Note: the PDK is modified. The flow below ran on IHP SG13G2 with a modified .lib file, in which the cells' delays, pin capacitances and power were randomly rescaled. The results are therefore not those of the original IHP SG13G2. The other PDK files (.lef, .gds, wire RC) are unchanged.

<file path="config.mk">
export PLATFORM = ihp-sg13g2
export DESIGN_NAME = aes_bist_ctrl_flat
export DESIGN_NICKNAME = d
export VERILOG_FILES = /design/src/rtl/aes_bist_ctrl_if.sv /design/src/rtl/aes_bist_ctrl.sv /design/src/flat_wrapper.sv
export SDC_FILE = /design/constraint.sdc
export NUM_CORES = 1
export LEC_CHECK = 0
export BUFFER_PORTS_ARGS = -buffer_cell sg13g2_buf_2
export CAP_MARGIN = 20
export CORE_MARGIN = 18
export CORE_UTILIZATION = 45
export CTS_BUF_LIST = sg13g2_buf_4
export DETAILED_ROUTE_END_ITERATION = 6
export GPL_ROUTABILITY_DRIVEN = 0
export LIB_FILES = /design/modified/sg13g2_stdcell_typ_1p20V_25C.lib
export PLACE_DENSITY = 0.73
export SLEW_MARGIN = 25
export SYNTH_ARGS = -nofsm -noshare
export SYNTH_HDL_FRONTEND = slang
export SYNTH_SLANG_ARGS = --single-unit
</file>
<file path="constraint.sdc">
create_clock -name clk -period 1.18 [get_ports clk]
set_clock_uncertainty 0.2 [all_clocks]
set_input_delay 0.118 -clock clk [delete_from_list [all_inputs] [get_ports clk]]
set_output_delay 0.118 -clock clk [all_outputs]
set_load 0.05 [all_outputs]
</file>
<file path="src/rtl/aes_bist_ctrl_if.sv">
// -----------------------------------------------------------------------------
// aes_bist_ctrl_if
// Bundles the control/status handshake between the AES BIST sequencer, the
// BIST wrapper around the AES core and the system controller.
//
//   start, abort        system controller -> sequencer requests
//   dut_done, sig_in    BIST wrapper -> sequencer (DONE and d_out/MISR)
//   is_bist,
//   en_lsfr_misr        sequencer -> BIST wrapper controls
//   busy, bist_done,
//   bist_pass,
//   bist_timeout,
//   sig_out, blk_cnt    sequencer -> system controller status
//
// Modports: master = the sequencer itself, slave = everything around it.
// -----------------------------------------------------------------------------
interface aes_bist_ctrl_if;
    logic       start;
    logic       abort;
    logic       dut_done;
    logic [7:0] sig_in;
    logic       is_bist;
    logic       en_lsfr_misr;
    logic       busy;
    logic       bist_done;
    logic       bist_pass;
    logic       bist_timeout;
    logic [7:0] sig_out;
    logic [7:0] blk_cnt;

    modport master (
        input  start, abort, dut_done, sig_in,
        output is_bist, en_lsfr_misr, busy, bist_done,
               bist_pass, bist_timeout, sig_out, blk_cnt
    );

    modport slave (
        output start, abort, dut_done, sig_in,
        input  is_bist, en_lsfr_misr, busy, bist_done,
               bist_pass, bist_timeout, sig_out, blk_cnt
    );
endinterface

</file>
<file path="src/rtl/aes_bist_ctrl.sv">
// -----------------------------------------------------------------------------
// aes_bist_ctrl
// Sequences one built-in self-test of the AES core through its BIST wrapper:
// selects LFSR stimulus (is_bist), runs the LFSR/MISR (en_lsfr_misr) until
// NUM_BLOCKS rising edges of the wrapper's DONE are seen, lets the MISR take
// the final byte, then captures the signature and compares it to GOLDEN_SIG.
// A RUN phase longer than TIMEOUT cycles ends the test with bist_timeout set.
//
// Ports:
//   clk   rising-edge clock
//   rst   asynchronous reset, active low
//   bus   aes_bist_ctrl_if.master (requests in, wrapper controls and
//         status out; all outputs are flops)
// -----------------------------------------------------------------------------
module aes_bist_ctrl #(
    parameter logic [7:0] GOLDEN_SIG = 8'hC0,
    parameter int         NUM_BLOCKS = 1,
    parameter int         TIMEOUT    = 1023,
    parameter int         CNT_W      = 10
) (
    input  logic             clk,
    input  logic             rst,
    aes_bist_ctrl_if.master  bus
);

    localparam logic [CNT_W-1:0] TMO_VAL  = CNT_W'(TIMEOUT);
    localparam logic [7:0]       NBLK_VAL = 8'(NUM_BLOCKS);

    typedef enum logic [2:0] {
        ST_IDLE   = 3'd0,
        ST_ARM    = 3'd1,
        ST_RUN    = 3'd2,
        ST_SETTLE = 3'd3,
        ST_CHECK  = 3'd4,
        ST_DONE   = 3'd5
    } state_t;

    // Control outputs belonging to a state: {is_bist, en, busy, done}.
    // Loaded together with the state so they are flops, not decode logic.
    function automatic logic [3:0] state_outs(input state_t st);
        logic [3:0] o;
        case (st)
            ST_IDLE:   o = 4'b0000;
            ST_ARM:    o = 4'b1010;
            ST_RUN:    o = 4'b1110;
            ST_SETTLE: o = 4'b1110;
            ST_CHECK:  o = 4'b1010;
            ST_DONE:   o = 4'b1001;
            default:   o = 4'b0000;
        endcase
        return o;
    endfunction

    state_t           state_r;
    logic [3:0]       ctl_r;
    logic [CNT_W-1:0] cyc_cnt_r;
    logic [7:0]       blk_cnt_r;
    logic [7:0]       sig_r;
    logic             pass_r;
    logic             tmo_r;
    logic             dut_prev_r;
    logic             dut_edge_s;

    // Rising edge of the wrapper's DONE against last cycle's sample.
    always_comb begin
        dut_edge_s = bus.dut_done & ~dut_prev_r;
    end

    // Sequencer state, counters and captured results.
    always_ff @(posedge clk or negedge rst) begin
        if (!rst) begin
            state_r    <= ST_IDLE;
            ctl_r      <= 4'b0000;
            cyc_cnt_r  <= '0;
            blk_cnt_r  <= 8'd0;
            sig_r      <= 8'd0;
            pass_r     <= 1'b0;
            tmo_r      <= 1'b0;
            dut_prev_r <= 1'b0;
        end else begin
            // Sampled every cycle, so ARM preloads it and a DONE that is
            // already high when RUN starts is not taken as an edge.
            dut_prev_r <= bus.dut_done;
            if (bus.abort) begin
                state_r   <= ST_IDLE;
                ctl_r     <= state_outs(ST_IDLE);
                cyc_cnt_r <= '0;
                blk_cnt_r <= 8'd0;
                sig_r     <= 8'd0;
                pass_r    <= 1'b0;
                tmo_r     <= 1'b0;
            end else begin
                case (state_r)
                    ST_IDLE, ST_DONE: begin
                        if (bus.start) begin
                            state_r   <= ST_ARM;
                            ctl_r     <= state_outs(ST_ARM);
                            cyc_cnt_r <= '0;
                            blk_cnt_r <= 8'd0;
                            sig_r     <= 8'd0;
                            pass_r    <= 1'b0;
                            tmo_r     <= 1'b0;
                        end else begin
                            state_r <= state_r;
                        end
                    end
                    ST_ARM: begin
                        state_r <= ST_RUN;
                        ctl_r   <= state_outs(ST_RUN);
                    end
                    ST_RUN: begin
                        // Saturate rather than wrap so the timeout stays sticky.
                        if (cyc_cnt_r != TMO_VAL) begin
                            cyc_cnt_r <= cyc_cnt_r + {{(CNT_W-1){1'b0}}, 1'b1};
                        end else begin
                            cyc_cnt_r <= cyc_cnt_r;
                        end
                        if (dut_edge_s) begin
                            blk_cnt_r <= blk_cnt_r + 8'd1;
                        end else begin
                            blk_cnt_r <= blk_cnt_r;
                        end
                        // The final block edge outranks a coincident timeout.
                        if (dut_edge_s && ((blk_cnt_r + 8'd1) == NBLK_VAL)) begin
                            state_r <= ST_SETTLE;
                            ctl_r   <= state_outs(ST_SETTLE);
                        end else if (cyc_cnt_r == TMO_VAL) begin
                            state_r <= ST_DONE;
                            ctl_r   <= state_outs(ST_DONE);
                            sig_r   <= bus.sig_in;
                            pass_r  <= 1'b0;
                            tmo_r   <= 1'b1;
                        end else begin
                            state_r <= ST_RUN;
                        end
                    end
                    ST_SETTLE: begin
                        state_r <= ST_CHECK;
                        ctl_r   <= state_outs(ST_CHECK);
                    end
                    ST_CHECK: begin
                        state_r <= ST_DONE;
                        ctl_r   <= state_outs(ST_DONE);
                        sig_r   <= bus.sig_in;
                        pass_r  <= (bus.sig_in == GOLDEN_SIG);
                        tmo_r   <= 1'b0;
                    end
                    default: begin
                        state_r <= ST_IDLE;
                        ctl_r   <= state_outs(ST_IDLE);
                    end
                endcase
            end
        end
    end

    assign bus.is_bist      = ctl_r[3];
    assign bus.en_lsfr_misr = ctl_r[2];
    assign bus.busy         = ctl_r[1];
    assign bus.bist_done    = ctl_r[0];
    assign bus.bist_pass    = pass_r;
    assign bus.bist_timeout = tmo_r;
    assign bus.sig_out      = sig_r;
    assign bus.blk_cnt      = blk_cnt_r;

endmodule

</file>
<file path="src/flat_wrapper.sv">
// flat-port wrapper written by rule: the top's interface ports become plain ports
module aes_bist_ctrl_flat 
#(
    parameter logic [7:0] GOLDEN_SIG = 8'hC0,
    parameter int         NUM_BLOCKS = 1,
    parameter int         TIMEOUT    = 1023,
    parameter int         CNT_W      = 10
)
  (clk, rst, bus_start, bus_abort, bus_dut_done, bus_sig_in, bus_is_bist, bus_en_lsfr_misr, bus_busy, bus_bist_done, bus_bist_pass, bus_bist_timeout, bus_sig_out, bus_blk_cnt);
  aes_bist_ctrl_if bus_i ();
  input  logic clk;
  input  logic rst;
  input wire logic [$bits(bus_i.start)-1:0] bus_start;
  input wire logic [$bits(bus_i.abort)-1:0] bus_abort;
  input wire logic [$bits(bus_i.dut_done)-1:0] bus_dut_done;
  input wire logic [$bits(bus_i.sig_in)-1:0] bus_sig_in;
  output wire logic [$bits(bus_i.is_bist)-1:0] bus_is_bist;
  output wire logic [$bits(bus_i.en_lsfr_misr)-1:0] bus_en_lsfr_misr;
  output wire logic [$bits(bus_i.busy)-1:0] bus_busy;
  output wire logic [$bits(bus_i.bist_done)-1:0] bus_bist_done;
  output wire logic [$bits(bus_i.bist_pass)-1:0] bus_bist_pass;
  output wire logic [$bits(bus_i.bist_timeout)-1:0] bus_bist_timeout;
  output wire logic [$bits(bus_i.sig_out)-1:0] bus_sig_out;
  output wire logic [$bits(bus_i.blk_cnt)-1:0] bus_blk_cnt;
  assign bus_i.start = bus_start;
  assign bus_i.abort = bus_abort;
  assign bus_i.dut_done = bus_dut_done;
  assign bus_i.sig_in = bus_sig_in;
  assign bus_is_bist = bus_i.is_bist;
  assign bus_en_lsfr_misr = bus_i.en_lsfr_misr;
  assign bus_busy = bus_i.busy;
  assign bus_bist_done = bus_i.bist_done;
  assign bus_bist_pass = bus_i.bist_pass;
  assign bus_bist_timeout = bus_i.bist_timeout;
  assign bus_sig_out = bus_i.sig_out;
  assign bus_blk_cnt = bus_i.blk_cnt;
  aes_bist_ctrl #(.GOLDEN_SIG(GOLDEN_SIG), .NUM_BLOCKS(NUM_BLOCKS), .TIMEOUT(TIMEOUT), .CNT_W(CNT_W)) u_core (.clk(clk), .rst(rst), .bus(bus_i));
endmodule
</file>
<file path="ihp-sg13g2_excerpts/config.mk">
# From ihp-sg13g2/config.mk (excerpt)
# The design's config.mk overrides what is set with ?=.
export DONT_USE_CELLS += \
sg13g2_lgcp_1 \
sg13g2_sighold \
sg13g2_slgcp_1 \
sg13g2_dfrbp_2
export IO_PLACER_V ?= Metal2
export IO_PLACER_H ?= Metal3
export MIN_ROUTING_LAYER    ?= Metal2
export MAX_ROUTING_LAYER    ?= Metal5
</file>
<file path="ihp-sg13g2_excerpts/tech.lef">
# From ihp-sg13g2/lef/sg13g2_tech.lef (excerpt)
LAYER Metal1
  TYPE ROUTING ;
  DIRECTION HORIZONTAL ;
  PITCH 0.42 ;
  WIDTH 0.16 ;
END Metal1
LAYER Metal2
  TYPE ROUTING ;
  DIRECTION VERTICAL ;
  PITCH 0.48 ;
  WIDTH 0.20 ;
END Metal2
LAYER Metal3
  TYPE ROUTING ;
  DIRECTION HORIZONTAL ;
  PITCH 0.42 ;
  WIDTH 0.20 ;
END Metal3
LAYER Metal4
  TYPE ROUTING ;
  DIRECTION VERTICAL ;
  PITCH 0.48 ;
  WIDTH 0.20 ;
END Metal4
LAYER Metal5
  TYPE ROUTING ;
  DIRECTION HORIZONTAL ;
  PITCH 0.42 ;
  WIDTH 0.20 ;
END Metal5
# From ihp-sg13g2/lef/sg13g2_stdcell.lef (excerpt)
SITE CoreSite
  CLASS CORE ;
  SIZE 0.48 BY 3.78 ;
END CoreSite
</file>
<file path="ihp-sg13g2_excerpts/setRC.tcl">
# From ihp-sg13g2/setRC.tcl (excerpt)
# kohm/um and pF/um, for estimates until the routed wires are extracted.
set_layer_rc -layer Metal2 -resistance 2.53519E-03 -capacitance 1.69121E-04
set_layer_rc -layer Metal3 -resistance 1.54329E-03 -capacitance 1.82832E-04
set_layer_rc -layer Metal4 -resistance 6.31424E-04 -capacitance 1.66454E-04
set_layer_rc -layer Metal5 -resistance 6.84051E-04 -capacitance 8.57431E-05
set_wire_rc -signal -resistance 2.07259E-03 -capacitance 1.73072E-04
set_wire_rc -clock -resistance 2.48603E-03 -capacitance 1.44812E-04
</file>
<file path="ihp-sg13g2_excerpts/modified/cells.lib">
/* Modified .lib (not the original IHP SG13G2 values) */
/* Excerpt of the modified library that the flow read. It holds, for a selection of cell families,
   the type with the most total area after synthesis of the first run. It also covers part of the
   worst setup path after layout of the first run. Delay tables are given for some arcs of that
   path, cut to the rows and columns near its slews and loads. Of an arc's conditions, only those
   that set its delay on the path are kept. The other tables are samples, cut to their first index
   points. Everything else is left out. */
/* /design/modified/sg13g2_stdcell_typ_1p20V_25C.lib (modified) */
library (sg13g2_stdcell_typ_1p20V_25C) {
  delay_model : table_lookup;
  capacitive_load_unit (1,pf);
  leakage_power_unit : "1pW";
  time_unit : "1ns";
  voltage_unit : "1V";
  input_threshold_pct_fall : 50;
  input_threshold_pct_rise : 50;
  nom_voltage : 1.2;
  output_threshold_pct_fall : 50;
  output_threshold_pct_rise : 50;
  slew_lower_threshold_pct_fall : 20;
  slew_lower_threshold_pct_rise : 20;
  slew_upper_threshold_pct_fall : 80;
  slew_upper_threshold_pct_rise : 80;
  power_lut_template (POWER_7x7ds1) {
    variable_1 : input_transition_time;
    variable_2 : total_output_net_capacitance;
  }
  lu_table_template (TIMING_DELAY_7x7ds1) {
    variable_1 : input_net_transition;
    variable_2 : total_output_net_capacitance;
  }
  power_lut_template (passive_POWER_7x1ds1) {
    variable_1 : input_transition_time;
  }
  cell (sg13g2_a21oi_1) {
    area : 9.072;
    cell_leakage_power : 87.0025;
    pin (Y) {
      direction : "output";
      function : "!((A1*A2)+B1)";
    }
    pin (A1) {
      direction : "input";
      capacitance : 0.00352629;
    }
    pin (A2) {
      direction : "input";
      capacitance : 0.0035679;
    }
    pin (B1) {
      direction : "input";
      capacitance : 0.0033676;
    }
  }
  cell (sg13g2_a21oi_2) {
    area : 14.5152;
    pin (Y) {
      direction : "output";
      function : "!((A1*A2)+B1)";
      timing () {
        related_pin : "A2";
        timing_sense : negative_unate;
        timing_type : combinational;
        cell_rise (TIMING_DELAY_7x7ds1) {
          index_1 ("0.0186, 0.0966, 0.174");
          index_2 ("0.001, 0.0468, 0.078");
          values ( \
            "0.0362067, 0.131863, 0.195998", \
            "0.0557695, 0.155388, 0.219612", \
            "0.0671199, 0.175151, 0.240032" \
          );
        }
      }
    }
    pin (A1) {
      direction : "input";
      capacitance : 0.00680126;
    }
    pin (A2) {
      direction : "input";
      capacitance : 0.00711393;
    }
    pin (B1) {
      direction : "input";
      capacitance : 0.00659893;
    }
  }
  cell (sg13g2_and2_1) {
    area : 9.072;
    cell_leakage_power : 93.5748;
    pin (X) {
      direction : "output";
      function : "(A*B)";
    }
    pin (A) {
      direction : "input";
      capacitance : 0.00251713;
    }
    pin (B) {
      direction : "input";
      capacitance : 0.00251076;
    }
  }
  cell (sg13g2_and4_1) {
    area : 14.5152;
    pin (X) {
      direction : "output";
      function : "(A*B*C*D)";
      timing () {
        related_pin : "A";
        timing_sense : positive_unate;
        timing_type : combinational;
        cell_rise (TIMING_DELAY_7x7ds1) {
          index_1 ("0.0186, 0.0966, 0.174");
          index_2 ("0.001, 0.0234");
          values ( \
            "0.0773724, 0.133722", \
            "0.0978248, 0.154641", \
            "0.114529, 0.171969" \
          );
        }
      }
    }
    pin (A) {
      direction : "input";
      capacitance : 0.00234607;
    }
    pin (B) {
      direction : "input";
      capacitance : 0.00247083;
    }
    pin (C) {
      direction : "input";
      capacitance : 0.00246628;
    }
    pin (D) {
      direction : "input";
      capacitance : 0.00247416;
    }
  }
  cell (sg13g2_buf_1) {
    area : 7.2576;
    cell_leakage_power : 55.1585;
    pin (X) {
      direction : "output";
      function : "A";
      timing () {
        related_pin : "A";
        timing_sense : positive_unate;
        timing_type : combinational;
        cell_fall (TIMING_DELAY_7x7ds1) {
          index_1 ("0.0186, 0.0966, 0.174");
          index_2 ("0.001, 0.0234, 0.039");
          values ( \
            "0.032146, 0.0658135, 0.0870921", \
            "0.0521436, 0.086703, 0.108022", \
            "0.0643068, 0.099713, 0.121098" \
          );
        }
      }
    }
    pin (A) {
      direction : "input";
      capacitance : 0.00332718;
    }
  }
  cell (sg13g2_dfrbpq_1) {
    area : 48.9888;
    cell_leakage_power : 214.417;
    pin (Q) {
      direction : "output";
      function : "IQ";
    }
    pin (CLK) {
      direction : "input";
      capacitance : 0.00293586;
      internal_power () {
        rise_power (passive_POWER_7x1ds1) {
          index_1 ("0.0186, 0.0966, 0.174");
          values ( \
            "0.0183377, 0.0176964, 0.0177403" \
          );
        }
      }
    }
    pin (D) {
      direction : "input";
      capacitance : 0.0015048;
    }
    pin (RESET_B) {
      direction : "input";
      capacitance : 0.00539186;
    }
    ff (IQ,IQN) {
      clear : "RESET_B'";
      clocked_on : "CLK";
      next_state : "D";
    }
  }
  cell (sg13g2_dfrbpq_2) {
    area : 50.8032;
    pin (Q) {
      direction : "output";
      function : "IQ";
      timing () {
        related_pin : "CLK";
        timing_sense : non_unate;
        timing_type : rising_edge;
        cell_rise (TIMING_DELAY_7x7ds1) {
          index_1 ("0.0186, 0.0966, 0.174");
          index_2 ("0.001, 0.0468, 0.078");
          values ( \
            "0.150731, 0.215321, 0.254524", \
            "0.184525, 0.249107, 0.28828", \
            "0.207644, 0.27221, 0.311347" \
          );
        }
      }
    }
    pin (CLK) {
      direction : "input";
      capacitance : 0.0029458;
    }
    pin (D) {
      direction : "input";
      capacitance : 0.00150868;
    }
    pin (RESET_B) {
      direction : "input";
      capacitance : 0.00543856;
    }
    ff (IQ,IQN) {
      clear : "RESET_B'";
      clocked_on : "CLK";
      next_state : "D";
    }
  }
  cell (sg13g2_inv_1) {
    area : 5.4432;
    cell_leakage_power : 54.1828;
    pin (Y) {
      direction : "output";
      function : "!(A)";
      timing () {
        related_pin : "A";
        timing_sense : negative_unate;
        timing_type : combinational;
        cell_rise (TIMING_DELAY_7x7ds1) {
          index_1 ("0.0186, 0.0966, 0.174");
          index_2 ("0.001, 0.0234");
          values ( \
            "0.0234438, 0.0967825", \
            "0.0454101, 0.145212", \
            "0.0563836, 0.183574" \
          );
        }
      }
    }
    pin (A) {
      direction : "input";
      capacitance : 0.0031542;
    }
  }
  cell (sg13g2_mux2_1) {
    area : 18.144;
    cell_leakage_power : 184.754;
    pin (X) {
      direction : "output";
      function : "(!S*A0)+(S*A1)";
      timing () {
        related_pin : "S";
        timing_sense : negative_unate;
        timing_type : combinational;
        when : "(A0 * !A1)";
        cell_rise (TIMING_DELAY_7x7ds1) {
          index_1 ("0.0186, 0.0966, 0.174");
          index_2 ("0.001, 0.0234");
          values ( \
            "0.104006, 0.166324", \
            "0.133977, 0.196388", \
            "0.152616, 0.215004" \
          );
        }
      }
      internal_power () {
        related_pin : "S";
        rise_power (POWER_7x7ds1) {
          index_1 ("0.0186, 0.0966");
          index_2 ("0.001, 0.0234, 0.039");
          values ( \
            "0.0100752, 0.0104977, 0.0105282", \
            "0.00997383, 0.0103749, 0.0104397" \
          );
        }
      }
    }
    pin (A0) {
      direction : "input";
      capacitance : 0.00389277;
    }
    pin (A1) {
      direction : "input";
      capacitance : 0.00403845;
    }
    pin (S) {
      direction : "input";
      capacitance : 0.00707043;
    }
  }
  cell (sg13g2_nand4_1) {
    area : 10.8864;
    cell_leakage_power : 51.2802;
    pin (Y) {
      direction : "output";
      function : "!(A*B*C*D)";
      timing () {
        related_pin : "D";
        timing_sense : negative_unate;
        timing_type : combinational;
        cell_fall (TIMING_DELAY_7x7ds1) {
          index_1 ("0.0186, 0.0966");
          index_2 ("0.001, 0.0234");
          values ( \
            "0.0779789, 0.245237", \
            "0.102266, 0.272586" \
          );
        }
      }
    }
    pin (A) {
      direction : "input";
      capacitance : 0.00287103;
    }
    pin (B) {
      direction : "input";
      capacitance : 0.00301034;
    }
    pin (C) {
      direction : "input";
      capacitance : 0.00302907;
    }
    pin (D) {
      direction : "input";
      capacitance : 0.00299934;
    }
  }
  cell (sg13g2_nor2_1) {
    area : 7.2576;
    cell_leakage_power : 38.1448;
    pin (Y) {
      direction : "output";
      function : "!(A+B)";
      timing () {
        related_pin : "A";
        timing_sense : negative_unate;
        timing_type : combinational;
        cell_rise (TIMING_DELAY_7x7ds1) {
          index_1 ("0.0186, 0.0966, 0.174");
          index_2 ("0.001, 0.0234");
          values ( \
            "0.0486596, 0.200584", \
            "0.0761083, 0.236686", \
            "0.0910229, 0.268187" \
          );
        }
      }
    }
    pin (A) {
      direction : "input";
      capacitance : 0.00410492;
    }
    pin (B) {
      direction : "input";
      capacitance : 0.00394073;
    }
  }
  cell (sg13g2_o21ai_1) {
    area : 9.072;
    cell_leakage_power : 91.1808;
    pin (Y) {
      direction : "output";
      function : "!((A1+A2)*B1)";
      timing () {
        related_pin : "A1";
        timing_sense : negative_unate;
        timing_type : combinational;
        cell_fall (TIMING_DELAY_7x7ds1) {
          index_1 ("0.0186, 0.0966, 0.174");
          index_2 ("0.001, 0.0234");
          values ( \
            "0.0352205, 0.107452", \
            "0.0556413, 0.134182", \
            "0.0683134, 0.156786" \
          );
        }
      }
      internal_power () {
        related_pin : "B1";
        rise_power (POWER_7x7ds1) {
          index_1 ("0.0186, 0.0966");
          index_2 ("0.001, 0.0234, 0.039");
          values ( \
            "0.00243386, 0.00317192, 0.00316097", \
            "0.00221345, 0.00283272, 0.00288872" \
          );
        }
      }
    }
    pin (A1) {
      direction : "input";
      capacitance : 0.00461902;
    }
    pin (A2) {
      direction : "input";
      capacitance : 0.00457662;
    }
    pin (B1) {
      direction : "input";
      capacitance : 0.00439719;
    }
  }
  cell (sg13g2_or4_1) {
    area : 14.5152;
    cell_leakage_power : 107.975;
    pin (X) {
      direction : "output";
      function : "(A+B+C+D)";
      timing () {
        related_pin : "A";
        timing_sense : positive_unate;
        timing_type : combinational;
        cell_rise (TIMING_DELAY_7x7ds1) {
          index_1 ("0.0186, 0.0966");
          index_2 ("0.001, 0.0234, 0.039");
          values ( \
            "0.049987, 0.101521, 0.134218", \
            "0.0818662, 0.133287, 0.165995" \
          );
        }
      }
    }
    pin (A) {
      direction : "input";
      capacitance : 0.00351948;
    }
    pin (B) {
      direction : "input";
      capacitance : 0.00339612;
    }
    pin (C) {
      direction : "input";
      capacitance : 0.00335157;
    }
    pin (D) {
      direction : "input";
      capacitance : 0.00323991;
    }
  }
}
</file>
(results with the modified .lib)
* Yosys cells after proc, flatten, opt, wreduce, memory -nomap -nowiden
Index checks and enable logic that the tools add are counted.
** Operators by class
- Muxes and demuxes :: 31
- Bitwise gates (word level) :: 2
- Reduce and logical (&&, ||, !) cells :: 9
- Add/sub/neg operators :: 2
- Eq/ne operators :: 15
** Operators by type and width (number)
- $mux 8 :: 6
- $mux 10 :: 3
- $pmux 8 s3 :: 1
- $pmux 10 s2 :: 1
- $pmux 4 s5 :: 1
- $mux 4 :: 4
- $pmux 8 s2 :: 1
- $pmux 3 s5 :: 1
- $mux 3 :: 4
- $add 10x1->10 const B :: 1
- $eq 10x10->1 const B :: 1
- $ne 10x10->1 const B :: 1
- $ne 3x2->1 const B :: 3
- $add 8x1->8 const B :: 1
- $eq 8x1->1 const B :: 1
- $eq 8x8->1 const B :: 1
- $mux 1 :: 7
- $eq 3x2->1 const B :: 2
- $eq 3x3->1 const B :: 2
- $ne 3x3->1 const B :: 2
- $pmux 1 s3 :: 2
- $reduce_and 3->1 :: 2
- $ne 4x2->1 const B :: 1
- $reduce_and 4->1 :: 1
- other kinds (9) :: 9
** Storage, ports and cells
- Register bits after elaboration :: 36
- Logic and storage cells :: 67
- Bits of input ports :: 13
- Output and inout bits :: 22

* Depth between registers and ports, before layout
Gate-level depths: netlist of the first run.
- Depth after elaboration :: 6
- Depth in mapped cells :: 7
- Gate-level depth less buffers :: 5

* Least setup slack after synthesis of the first run
No wires, ideal clock.
- Kind :: register to register
- From :: reg u_core.blk_cnt_r[0] (netlist: u_core.bus.blk_cnt[0])
- To :: reg u_core.ctl_r[3]
- Setup slack :: -146 ps
- Required time :: 872 ps
- Arrival :: 1019 ps
- Period minus slack after synthesis :: 1326 ps
- Buffers on the path :: 1
- Stages on the path, launching flop included :: 7
- Path through :: dfrbpq_1 and4_1 buf_2 nand4_1 a21oi_2 o21ai_1 mux2_1
** Between the ends
- Cells in the longest elaborated chain, start to end :: 6
- Elaborated cells between the ends (all ways) :: 8
- Classes of those cells :: 1 x add/sub; 2 x eq/ne; 3 x mux; 2 x reduce/logical
** Ends and longest elaborated chain
- start: declaration :: line aes_bist_ctrl.sv:57 : logic [7:0] blk_cnt_r;
- start signal: assignment :: line aes_bist_ctrl.sv:119 : blk_cnt_r <= blk_cnt_r + 8'd1;
- start signal: assignment :: line aes_bist_ctrl.sv:121 : blk_cnt_r <= blk_cnt_r;
- $add 8x1->8 * :: line aes_bist_ctrl.sv:124 : if (dut_edge_s && ((blk_cnt_r + 8'd1) == NBLK_VAL)) begin
- $eq 8x1->1 * :: line aes_bist_ctrl.sv:124
- $logic_and 1x1->1 * :: line aes_bist_ctrl.sv:124
- $mux 4 :: line aes_bist_ctrl.sv:124
- $pmux 4 s5 :: line aes_bist_ctrl.sv:93 : case (state_r)
- $mux 4 :: line aes_bist_ctrl.sv:84 : if (bus.abort) begin
- end signal: assignment :: line aes_bist_ctrl.sv:86 : ctl_r <= state_outs(ST_IDLE);
- end signal: assignment :: line aes_bist_ctrl.sv:97 : ctl_r <= state_outs(ST_ARM);
- end signal: assignment :: line aes_bist_ctrl.sv:126 : ctl_r <= state_outs(ST_SETTLE);
- end: declaration :: line aes_bist_ctrl.sv:55 : logic [3:0] ctl_r;
Every way passes the cells marked *; elsewhere a longest branch is shown, timed or not.
A chain may end at the register's enable or synchronous reset.

* Final worst setup path of the first run
- From :: reg u_core.blk_cnt_r[3] (netlist: u_core.bus.blk_cnt[3])
- To :: reg u_core.ctl_r[3]
The elaborated chain is that of the path after synthesis.

* Use of the excerpt's cells after synthesis of the first run
** Cells by type
- dfrbpq_1 :: number 36, area 1763.6 um^2
- mux2_1 :: number 14, area 254.0 um^2
- o21ai_1 :: number 20, area 181.4 um^2
- a21oi_1 :: number 19, area 172.4 um^2
- and2_1 :: number 19, area 172.4 um^2
- nor2_1 :: number 16, area 116.1 um^2
- nand4_1 :: number 8, area 87.1 um^2
- inv_1 :: number 14, area 76.2 um^2
- and4_1 :: number 4, area 58.1 um^2
- a21oi_2 :: number 3, area 43.5 um^2
- buf_1 :: number 5, area 36.3 um^2
- or4_1 :: number 2, area 29.0 um^2
- other types (15) :: number 62, area 622.2 um^2
- total :: number 222, area 3612.4 um^2

* Cell delays on the worst setup path of the routed design of the first run
With extracted wires. A load is pins plus wire; the timer also models wire resistance, so a delay can differ from the table's value at that load.
** Launch
- Kind :: register to register
- Clock arrival at the launching flip-flop :: 0.1376 ns
** Arc by arc
- dfrbpq_2 :: timing arc CLK to Q, edge in and out rise to rise, wire delay to the input 0.0000 ns, input transition 0.0234 ns, load 0.0142 pF, cell delay 0.1714 ns
- buf_2 :: timing arc A to X, edge in and out rise to rise, wire delay to the input 0.0001 ns, input transition 0.0379 ns, load 0.0106 pF, cell delay 0.0488 ns
- and4_1 :: timing arc A to X, edge in and out rise to rise, wire delay to the input 0.0001 ns, input transition 0.0202 ns, load 0.0200 pF, cell delay 0.1255 ns
- nand4_1 :: timing arc D to Y, edge in and out rise to fall, wire delay to the input 0.0001 ns, input transition 0.0706 ns, load 0.0082 pF, cell delay 0.1485 ns
- buf_1 :: timing arc A to X, edge in and out fall to fall, wire delay to the input 0.0001 ns, input transition 0.1266 ns, load 0.0080 pF, cell delay 0.0677 ns
- a21oi_2 :: timing arc A2 to Y, edge in and out fall to rise, wire delay to the input 0.0001 ns, input transition 0.0223 ns, load 0.0220 pF, cell delay 0.0810 ns
- o21ai_1 :: timing arc A1 to Y, edge in and out rise to fall, wire delay to the input 0.0004 ns, input transition 0.0797 ns, load 0.0133 pF, cell delay 0.0935 ns
- mux2_1 :: timing arc S to X, edge in and out fall to rise, wire delay to the input 0.0001 ns, input transition 0.0738 ns, load 0.0027 pF, cell delay 0.1299 ns
** End of the path
- Arrival :: 1.0047 ns
- Required time :: 1.0160 ns
- Setup slack :: 0.0112 ns

(results with the modified .lib)
==> results of run 1 <==
[final timing paths]
check / cells after the start / endpoint / slack (ps) / start
max in group asynchronous: 4 / u_core.bus.sig_out[4]$_DFFE_PN0P_ / 380 / rst
max reg2reg: 7 / u_core.ctl_r[3]$_DFFE_PN0P_ / 10 / u_core.bus.blk_cnt[3]$_DFFE_PN0P_
min: 5 / u_core.state_r[1]$_DFFE_PN0P_ / 40 / bus_abort
max: 7 / u_core.ctl_r[3]$_DFFE_PN0P_ / 10 / u_core.bus.blk_cnt[3]$_DFFE_PN0P_
min in group asynchronous: 2 / u_core.bus.blk_cnt[4]$_DFFE_PN0P_ / 170 / rst
min reg2reg: 2 / u_core.bus.bist_timeout$_DFFE_PN0P_ / 60 / u_core.bus.bist_timeout$_DFFE_PN0P_
[per-layer routing]
layer   part of all wire [%]  GRT usage [%]
Metal5                     0              0
Metal4                   1.5              0
Metal3                    42          9.936
Metal2                    56          17.57
[through the flow]
step / instances / setup TNS (ps) / setup slack (ps)
final: 340 / 0 / 11.23
after global routing: 340 / -387.1 / -44.11
after global placement: 300 / 0 / 1.363
after detailed placement: 300 / -355.1 / -52.72
after CTS: 333 / -31.44 / -10.93
after floorplan: 222 / -103.9 / -24.23
[worst reg2reg max path: stages (launching register included)]
cell      delay, ps
dfrbpq_2        170
buf_2            50
and4_1          130
nand4_1         150
buf_1            70
a21oi_2          80
o21ai_1          90
mux2_1          130
[sequential cells by signal, summed over array words and instances (netlist names)]
register,count
u_core.cyc_cnt_r,10
u_core.bus.sig_out,8
u_core.state_r,3
u_core.bus.blk_cnt,8
u_core.bus.bist_pass,1
u_core.ctl_r,4
u_core.dut_prev_r,1
u_core.bus.bist_timeout,1
[power groups by stage]
stage          registers [W]  logic, W  clock network, W
6_report             0.00288  0.000524          0.000688
5_1_grt              0.00288  0.000559          0.000759
4_1_cts              0.00288  0.000498          0.000706
3_5_place_dp         0.00290  0.000463                 0
3_3_place_gp         0.00290  0.000459                 0
2_1_floorplan        0.00296  0.000236                 0
[final cells by class]
| cell class | count | share of cell area [%] |
|---|---|---|
| Clock inverter | 7 | 0.7928 |
| Multi-Input combinational cell | 163 | 36.47 |
| Inverter | 14 | 1.586 |
| Sequential cell | 36 | 37.00 |
| Timing Repair Buffer | 111 | 21.44 |
| Clock buffer | 9 | 2.718 |
[cells in the final DEF, fill, tap and decap left out, types with 10 or more instances in the layout]
master,instances
buf_4,10
o21ai_1,20
nor2_1,13
and2_1,17
buf_2,46
mux2_1,14
dlygate4sd3_1,13
a21oi_1,19
nand2_1,10
inv_1,21
dfrbpq_1,28
buf_1,50
[timing repair]
item / in CTS / in global routing
pin swaps: 4 / 15
hold buffers: 13 / 0
hold endpoints to repair: 16 / 0
setup buffers: 4 / 8
gates resized for setup: 1 / 20
setup endpoints to repair: 10 / 31
[kinds of logic (layout without fill, tap and decap cells)]
family / after synthesis / count (layout) / synth area share (%)
AND/OR/NAND/NOR: 95 / 95 / 24.61
AO/OA/AOI/OAI: 54 / 54 / 15.27
flip-flops: 36 / 36 / 48.82
buffers and inverters: 23 / 141 / 4.269
multiplexers: 14 / 14 / 7.032
==> reports/qor.csv, run 1 <==
stage,metric,value,unit
sta,finalCritPeriodShare,99.05,%
route,wl_metal3,3.094,mm
global_routing,grt_max_degree,9,
sta,drv_fanout,0,
route,ant_nets,0,
finish,postLayoutCoreUtil,61.92,%
cts,cts_max_level,3,
route,wl_metal2,4.099,mm
synthesis,synth_top_area_share,48.82,%
route,vias,1994,
finish,final_area,0.004806,mm2
pwr,p_leak,151.7,nW
global_routing,grt_pass1_vias,1978,
route,vias_per_cell,5.865,
route,drt_iter0_drc,98,
synthesis,syn_avg_cell_area,16.27,um2
worst_setup_path,cpMaxStageDelayCell,dfrbpq_2,
finish,nFillCells,417,
synthesis,synth_top_area_cell,dfrbpq_1,
pwr,internal_power,0.003482,W
route,wire_per_inst,21.49,um
sta,fmax,855.6,MHz
cts,clockBufferDepth,2,
placed_design,dp_hpwl,5.402,mm
finish,areaGrowthSynthToFinish,33.05,%
floorplan,die_w,125.6,um
synthesis,syn-num-nets,235,
placed_design,port_buffers,34,
sta,finalHoldViolCount,0,
sta,worst_hold_slack,37.43,ps
global_routing,overflow,0,
worst_setup_path,crit_path_max_incr_delay,170,ps
finish,seq_area,0.001778,mm2
synthesis,yosysMostFrequentCell,dfrbpq_1,
worst_setup_path,startpoint_type,flop,
floorplan,dieHeight,125.6,um
pwr,pwr-share-seq,70.4,%
floorplan,ioPinCount,35,
cts,cts_root_buf,buf_4,
flow_run,cap_violations,0,
sta,setup_viol,0,
worst_setup_path,cp_cell_sequence,"buf_2, and4_1, nand4_1, buf_1, a21oi_2, o21ai_1, mux2_1",
global_routing,grt_pass1_wl,11.68,mm
route,route.metal4.wl,112,um
finish,multiInputGateArea,0.001753,mm2
pwr,total_power,0.004094,W
synthesis,netlist_instances,222,
pwr,pwr-share-comb,12.8,%
synthesis,yosysWarningCount,1,
cts,clock_sinks,36,
floorplan,initial_core_util,46.54,%
worst_setup_path,critPathBufInv,2,
synthesis,ys.flop_type,dfrbpq_1,
synthesis,synth.top_cells.by_area,"dfrbpq_1 (49%), mux2_1 (7.0%), o21ai_1 (5.0%)",
worst_setup_path,path_delay_family,simple AND/OR/NAND/NOR gates,
cts,cts_tree,built,
pwr,swShare,14.93,%
floorplan,dieArea,0.01577,mm2
floorplan,rows,23,
sta,slew_viol_final,0,
finish,layout.nets,348,
sta,timing.slew.headroom,90.60,%
route,drcViolationCount,0,
cts,clk_pin_slew,20,ps
sta,fin_crit,1169,ps
floorplan,tap_cells,0,
worst_setup_path,required,1020,ps
route,routed_wl,7.306,mm
global_routing,antenna_found_initial,0,
worst_setup_path,cp_max_fo,4,
cts,numCtsBuffers,9,
run_status,status,"complete, no violations",
pwr,switching_power,0.0006114,W
finish,drive_gt1_share,23.53,%
finish,diodes,0,
synthesis,synthesis.area,0.003612,mm2
synthesis,synth_common_cells,"dfrbpq_1 (36), o21ai_1 (20), a21oi_1 (19), and2_1 (19), nor2_1 (16)",
worst_setup_path,crit_arrival,1000,ps
synthesis,seq_area_frac_synth,48.82,%
placed_design,place_area,0.004271,mm2
sta,rsz0062_at_grt,yes,
worst_hold_path,hold_path.class,input pin to flop,
synthesis,synth_cell_types,27,
floorplan,core_area,0.007762,mm2
global_routing,grt.total_usage,6.633,%
worst_setup_path,endpoint_kind,flop,
pwr,clockPowerShare,16.8,%
pwr,p_per_area,851.8,mW/mm2
pwr,vdd.ir_drop.worst,7260,uV
sta,tightest_slew,235.7,ps
worst_setup_path,path_class,flop to flop,
cts,clock_latency,140,ps
route,dr.pass1.iters,4,
synthesis,ys_ff_latch,36,
No activity file was read; power rests on OpenSTA's default activity.
==> inputs of run 2 (changes only) <==
--- a/config.mk
+++ b/config.mk
@@ -13,7 +13,7 @@
 export DETAILED_ROUTE_END_ITERATION = 6
 export GPL_ROUTABILITY_DRIVEN = 0
 export LIB_FILES = /design/modified/sg13g2_stdcell_typ_1p20V_25C.lib
-export PLACE_DENSITY = 0.73
+export PLACE_DENSITY = 0.77
 export SLEW_MARGIN = 25
 export SYNTH_ARGS = -nofsm -noshare
 export SYNTH_HDL_FRONTEND = slang
(results with the modified .lib)
==> reports/qor.csv, run 2 (synthesized netlist as in run 1, its figures left out) <==
stage,metric,value,unit,change
run_status,failed_checks,setup timing,,
route,drcViolationCount,0,,unchanged
worst_setup_path,required,1010,ps,about the same
route,wire_per_inst,21.79,um,+1.4%
finish,final_cell_mix,"buf_1 (45), buf_2 (44), dfrbpq_1 (28)",,
finish,max_flop_register,u_core.cyc_cnt_r,,
global_routing,overflow,0,,unchanged
sta,fin_crit,1180,ps,+11.50 ps
route,dr.pass1.iters,4,,unchanged
route,drt_iter0_drc,116,,+18%
sta,slew_viol_final,0,,unchanged
pwr,total_power,0.004070,W,-0.58%
cts,numCtsBuffers,9,,unchanged
worst_setup_path,cp_max_fo,6,,+2
sta,fmax,847.3,MHz,-0.97%
route,ant_nets,0,,unchanged
global_routing,grt_max_degree,9,,unchanged
cts,clk_pin_slew,20,ps,about the same
finish,diodes,0,,unchanged
sta,drv_fanout,0,,unchanged
floorplan,core_area,0.007762,mm2,unchanged
finish,postLayoutCoreUtil,60.80,%,-1.1 points
floorplan,rows,23,,unchanged
floorplan,dieArea,0.01577,mm2,unchanged
worst_setup_path,crit_arrival,1010,ps,about the same
pwr,p_leak,159.9,nW,+5.4%
finish,mostFrequentLayoutCell,buf_1,,
cts,cts_tree,built,,
run_status,status,"finished, violations left",,
sta,worst_slack,-0.2627,ps,-11.50 ps
finish,nFillCells,400,,-4.1%
floorplan,initial_core_util,46.54,%,unchanged
finish,largest_register_ffs,10,,unchanged
worst_hold_path,hp-start,bus_abort,,
sta,setup_tns,-0.2627,ps,-0.2627 ps
pwr,vdd.ir_drop.worst,8457,uV,+16%
route,vias_per_cell,5.895,,+0.51%
sta,finalHoldViolCount,0,,unchanged
cts,clockBufferDepth,2,,unchanged
worst_hold_path,hold_path.class,input pin to flop,,
sta,tightest_slew,212.6,ps,-23.07 ps
cts,clock_sinks,36,,unchanged
cts,cts_root_buf,buf_4,,
sta,rsz0062_at_grt,yes,,
finish,final_area,0.004719,mm2,-1.8%
sta,setup_viol,1,,+1
floorplan,tap_cells,0,,unchanged
finish,layout.nets,340,,-2.3%
floorplan,ioPinCount,35,,unchanged
global_routing,antenna_found_initial,0,,unchanged
flow_run,cap_violations,0,,unchanged
worst_setup_path,endpoint_kind,flop,,
finish,areaGrowthSynthToFinish,30.64,%,
placed_design,dp_hpwl,5.389,mm,-0.24%
floorplan,die_w,125.6,um,unchanged
global_routing,grt.total_usage,6.691,%,+0.059 points
placed_design,port_buffers,34,,unchanged
worst_setup_path,startpoint_type,flop,,
cts,cts_max_level,3,,unchanged
pwr,p_per_area,862.4,mW/mm2,+1.3%
worst_setup_path,worstSetupStartpoint,u_core.bus.blk_cnt[2]$_DFFE_PN0P_,,
finish,drive_gt1_share,21.99,%,-1.5 points
route,vias,1957,,-1.9%
placed_design,place_area,0.004287,mm2,+0.38%
worst_setup_path,path_class,flop to flop,,
sta,timing.slew.headroom,91.52,%,+0.92 points
global_routing,grt_pass1_vias,1996,,+0.91%
route,routed_wl,7.233,mm,-1.0%
worst_setup_path,worstReg2RegStart,u_core.bus.blk_cnt[2]$_DFFE_PN0P_,,
sta,finalCritPeriodShare,100.0,%,+0.97 points
placed_design,post-place-ws,-12.80,ps,+39.92 ps
cts,clock_latency,140,ps,about the same
floorplan,dieHeight,125.6,um,unchanged
global_routing,grt_pass1_wl,11.81,mm,+1.1%
==> run 2: what timing repair did <==
item / in CTS / in global routing
setup buffers: 0 / 2
hold buffers: 12 / 0
hold endpoints to repair: 12 / 0
pin swaps: 3 / 9
gates resized for setup: 3 / 10
endpoints found under the setup margin: 5 / 23
==> run 2: final timing paths <==
kind | to | slack (ps) | cells after the start
min in group asynchronous | u_core.bus.blk_cnt[7]$_DFFE_PN0P_ | 50 | 2
max | u_core.bus.sig_out[0]$_DFFE_PN0P_ | -0.3 | 6
max in group asynchronous | u_core.state_r[2]$_DFFE_PN0P_ | 650 | 2
min | u_core.state_r[0]$_DFFE_PN0P_ | 30 | 5
max reg2reg | u_core.bus.sig_out[0]$_DFFE_PN0P_ | -0.3 | 6
min reg2reg | u_core.bus.bist_timeout$_DFFE_PN0P_ | 60 | 2
==> run 2: metrics by stage <==
stage / hold WS [ps] / std cells
after detailed placement: -6.916 / 302
after CTS: 17.93 / 330
after global routing: 41.96 / 332
after global placement: -7.268 / 302
after floorplan: -52.99 / 222
final: 29.19 / 332
==> run 2: area by class of cell <==
class	count	area [um2]	area share (%)
timing repair buffer	103	959.8	20.34
clock buffer	9	130.6	2.768
inverter	14	76.20	1.615
multi-input combinational	163	1736	36.79
clock inverter	7	38.10	0.8074
sequential	36	1778	37.68
==> run 2: power breakdown <==
part	total (W)	internal (W)	switching (W)
Combinational	0.000504	0.000241	0.000264
Clock	0.000686	0.000370	0.000317
Sequential	0.00288	0.00286	0.0000218
==> run 2: worst max-delay path: stages (launching register included) <==
cell      delay [ps]
dfrbpq_2         190
and4_1           130
a21o_1           100
nand2_1           50
a221oi_1         140
buf_2            110
mux2_1           150
==> run 2: metal layers <==
metal   wire length (um)  share of wire [%]  track usage, %
Metal2              3975                 55           17.30
Metal3              3035                 42           10.25
Metal4               220                3.0          0.1216
Metal5                 1              0.014               0
==> inputs of run 3 (changes only) <==
--- a/config.mk
+++ b/config.mk
@@ -6,7 +6,6 @@
 export NUM_CORES = 1
 export LEC_CHECK = 0
 export BUFFER_PORTS_ARGS = -buffer_cell sg13g2_buf_2
-export CAP_MARGIN = 20
 export CORE_MARGIN = 18
 export CORE_UTILIZATION = 45
 export CTS_BUF_LIST = sg13g2_buf_4
@@ -14,6 +13,7 @@
 export GPL_ROUTABILITY_DRIVEN = 0
 export LIB_FILES = /design/modified/sg13g2_stdcell_typ_1p20V_25C.lib
 export PLACE_DENSITY = 0.77
+export SKIP_CTS_REPAIR_TIMING = 1
 export SLEW_MARGIN = 25
 export SYNTH_ARGS = -nofsm -noshare
 export SYNTH_HDL_FRONTEND = slang
(results with the modified .lib)
==> reports/qor.csv, run 3 (synthesized netlist as in run 1, its figures left out) <==
stage,metric,value,unit,change
global_routing,overflow,0,,unchanged
route,drt_iter0_drc,118,,+1.7%
flow_run,cap_violations,0,,unchanged
route,routed_wl,7.246,mm,+0.18%
cts,clock_latency,140,ps,about the same
cts,clk_pin_slew,20,ps,about the same
worst_setup_path,crit_path_max_incr_delay,190,ps,about the same
cts,cts_tree,built,,
sta,finalHoldViolCount,0,,unchanged
global_routing,grt.total_usage,6.306,%,-0.39 points
sta,worst_slack,-11.82,ps,-11.55 ps
worst_setup_path,cp_max_fo,6,,unchanged
cts,cts_root_buf,buf_4,,
cts,numCtsBuffers,9,,unchanged
finish,nFillCells,399,,-0.25%
global_routing,grt_max_degree,9,,unchanged
worst_setup_path,critPathBufInv,1,,unchanged
pwr,p_per_area,857.7,mW/mm2,-0.55%
global_routing,grt_pass1_wl,11.12,mm,-5.9%
sta,finalCritPeriodShare,101.0,%,+0.98 points
route,vias_per_cell,5.905,,+0.18%
route,dr.pass1.iters,4,,unchanged
worst_setup_path,cpMaxStageDelayCell,dfrbpq_2,,
worst_setup_path,path_class,flop to flop,,
floorplan,initial_core_util,46.54,%,unchanged
worst_setup_path,reg2reg_depth,6,,unchanged
worst_setup_path,endpoint,u_core.bus.sig_out[5]$_DFFE_PN0P_,,
sta,tightest_slew,210.8,ps,-1.806 ps
route,drcViolationCount,0,,unchanged
pwr,vdd.ir_drop.worst,6061,uV,-28%
route,wl_metal3,3.036,mm,about the same
sta,drv_fanout,0,,unchanged
worst_setup_path,endpoint_kind,flop,,
worst_setup_path,required,1010,ps,about the same
floorplan,rows,23,,unchanged
worst_setup_path,worstSetupStartpoint,u_core.bus.blk_cnt[2]$_DFFE_PN0P_,,
cts,cts_max_level,3,,unchanged
cts,clock_sinks,36,,unchanged
finish,max_flop_register,u_core.cyc_cnt_r,,
sta,rsz0062_at_grt,yes,,
sta,setup_viol,5,,+4
floorplan,core_area,0.007762,mm2,unchanged
sta,timing.slew.headroom,91.59,%,about the same
route,route.metal4.wl,308,um,+40%
sta,slew_viol_final,0,,unchanged
finish,diodes,0,,unchanged
finish,largest_register_ffs,10,,unchanged
finish,drive_gt1_share,21.60,%,-0.39 points
worst_setup_path,path_delay_family,compound AO/OA/AOI/OAI gates,,
global_routing,grt_pass1_vias,1911,,-4.3%
run_status,status,"finished, violations left",,
finish,postLayoutCoreUtil,61.41,%,+0.61 points
finish,layout.nets,346,,+1.8%
worst_hold_path,hold_path.class,input pin to flop,,
placed_design,port_buffers,34,,unchanged
finish,mostFrequentLayoutCell,buf_1,,
floorplan,dieHeight,125.6,um,unchanged
placed_design,post-place-ws,-12.80,ps,unchanged
pwr,p_leak,157.0,nW,-1.8%
floorplan,die_w,125.6,um,unchanged
worst_setup_path,cp.depth,6,,unchanged
route,ant_nets,0,,unchanged
worst_setup_path,crit_arrival,1030,ps,+20 ps
sta,fmax,839.1,MHz,-0.97%
cts,clockBufferDepth,2,,unchanged
worst_setup_path,worstReg2RegStart,u_core.bus.blk_cnt[2]$_DFFE_PN0P_,,
placed_design,dp_hpwl,5.389,mm,unchanged
worst_setup_path,cp_cell_sequence,"and4_1, a21o_1, nand2_1, a221oi_1, buf_2, mux2_1",,
finish,final_area,0.004766,mm2,+1.0%
placed_design,place_area,0.004287,mm2,unchanged
finish,areaGrowthSynthToFinish,31.94,%,
route,vias,1996,,+2.0%
worst_setup_path,startpoint_type,flop,,
worst_setup_path,r2r-end,u_core.bus.sig_out[5]$_DFFE_PN0P_,,
run_status,failed_checks,setup timing,,
floorplan,tap_cells,0,,unchanged
route,wl_metal2,3.891,mm,-2.1%
finish,final_cell_mix,"buf_1 (52), buf_2 (42), dfrbpq_1 (28)",,
sta,fin_crit,1192,ps,+11.55 ps
worst_setup_path,reg2reg_slack,-10,ps,about the same
floorplan,dieArea,0.01577,mm2,unchanged
global_routing,antenna_found_initial,0,,unchanged
route,wire_per_inst,21.44,um,-1.6%
floorplan,ioPinCount,35,,unchanged
run 3: changes by cell type in the layout (fill, tap and decap cells not counted), sizes merged:
| cell | delta |
|---|---|
| buf | +7 |
| dlygate4sd3 | -1 |
run 3: worst min-delay path by stage:
stage | cells past startpoint | to | start | slack, ps
2_1_floorplan | 0 | u_core.dut_prev_r$_DFF_PN0_ | bus_dut_done | -50
3_3_place_gp | 1 | u_core.dut_prev_r$_DFF_PN0_ | bus_dut_done | -7
3_5_place_dp | 1 | u_core.dut_prev_r$_DFF_PN0_ | bus_dut_done | -7
4_1_cts | 1 | u_core.dut_prev_r$_DFF_PN0_ | bus_dut_done | -160
5_1_grt | 5 | u_core.state_r[0]$_DFFE_PN0P_ | bus_abort | 40
6_report | 5 | u_core.state_r[0]$_DFFE_PN0P_ | bus_abort | 30
run 3: metrics by stage:
| step | setup TNS (ps) | total power [W] | hold slack [ps] | std cells |
|---|---|---|---|---|
| floorplan | -103.9 | 0.003192 | -52.99 | 222 |
| global placement | -5.594 | 0.003351 | -7.268 | 302 |
| detailed placement | -13.86 | 0.003356 | -6.916 | 302 |
| CTS | -68.43 | 0.004040 | -156.9 | 318 |
| global route | -694.0 | 0.004189 | 44.27 | 338 |
| finish | -44.10 | 0.004088 | 30.42 | 338 |
run 3: metal layers:
metal   part of all wire [%]  track usage [%]  vias to the layer above
Metal1                     -                -                     1049
Metal5                  0.12                0                        -
Metal3                    42            9.800                       62
Metal2                    54            16.11                      883
Metal4                   4.3           0.1216                        2
run 3: worst min-delay path: cells and delay by family:
| kind | cells | cell delay [ps] |
|---|---|---|
| buf+inv | 2 | 130 |
| compound gates | 3 | 100 |
run 3: where the power goes:
group / internal [W] / switching [W]
clock network: 0.000370 / 0.000327
logic: 0.000246 / 0.000266
registers: 0.00286 / 0.0000224
run 3: cell type report:
cell class,instances,area (um2),area share [%]
Clock inverter,7,38.10,0.7994
Inverter,14,76.20,1.599
Timing Repair Buffer,109,1014,21.28
Sequential cell,36,1778,37.30
Clock buffer,9,130.6,2.741
Multi-Input combinational cell,163,1729,36.28
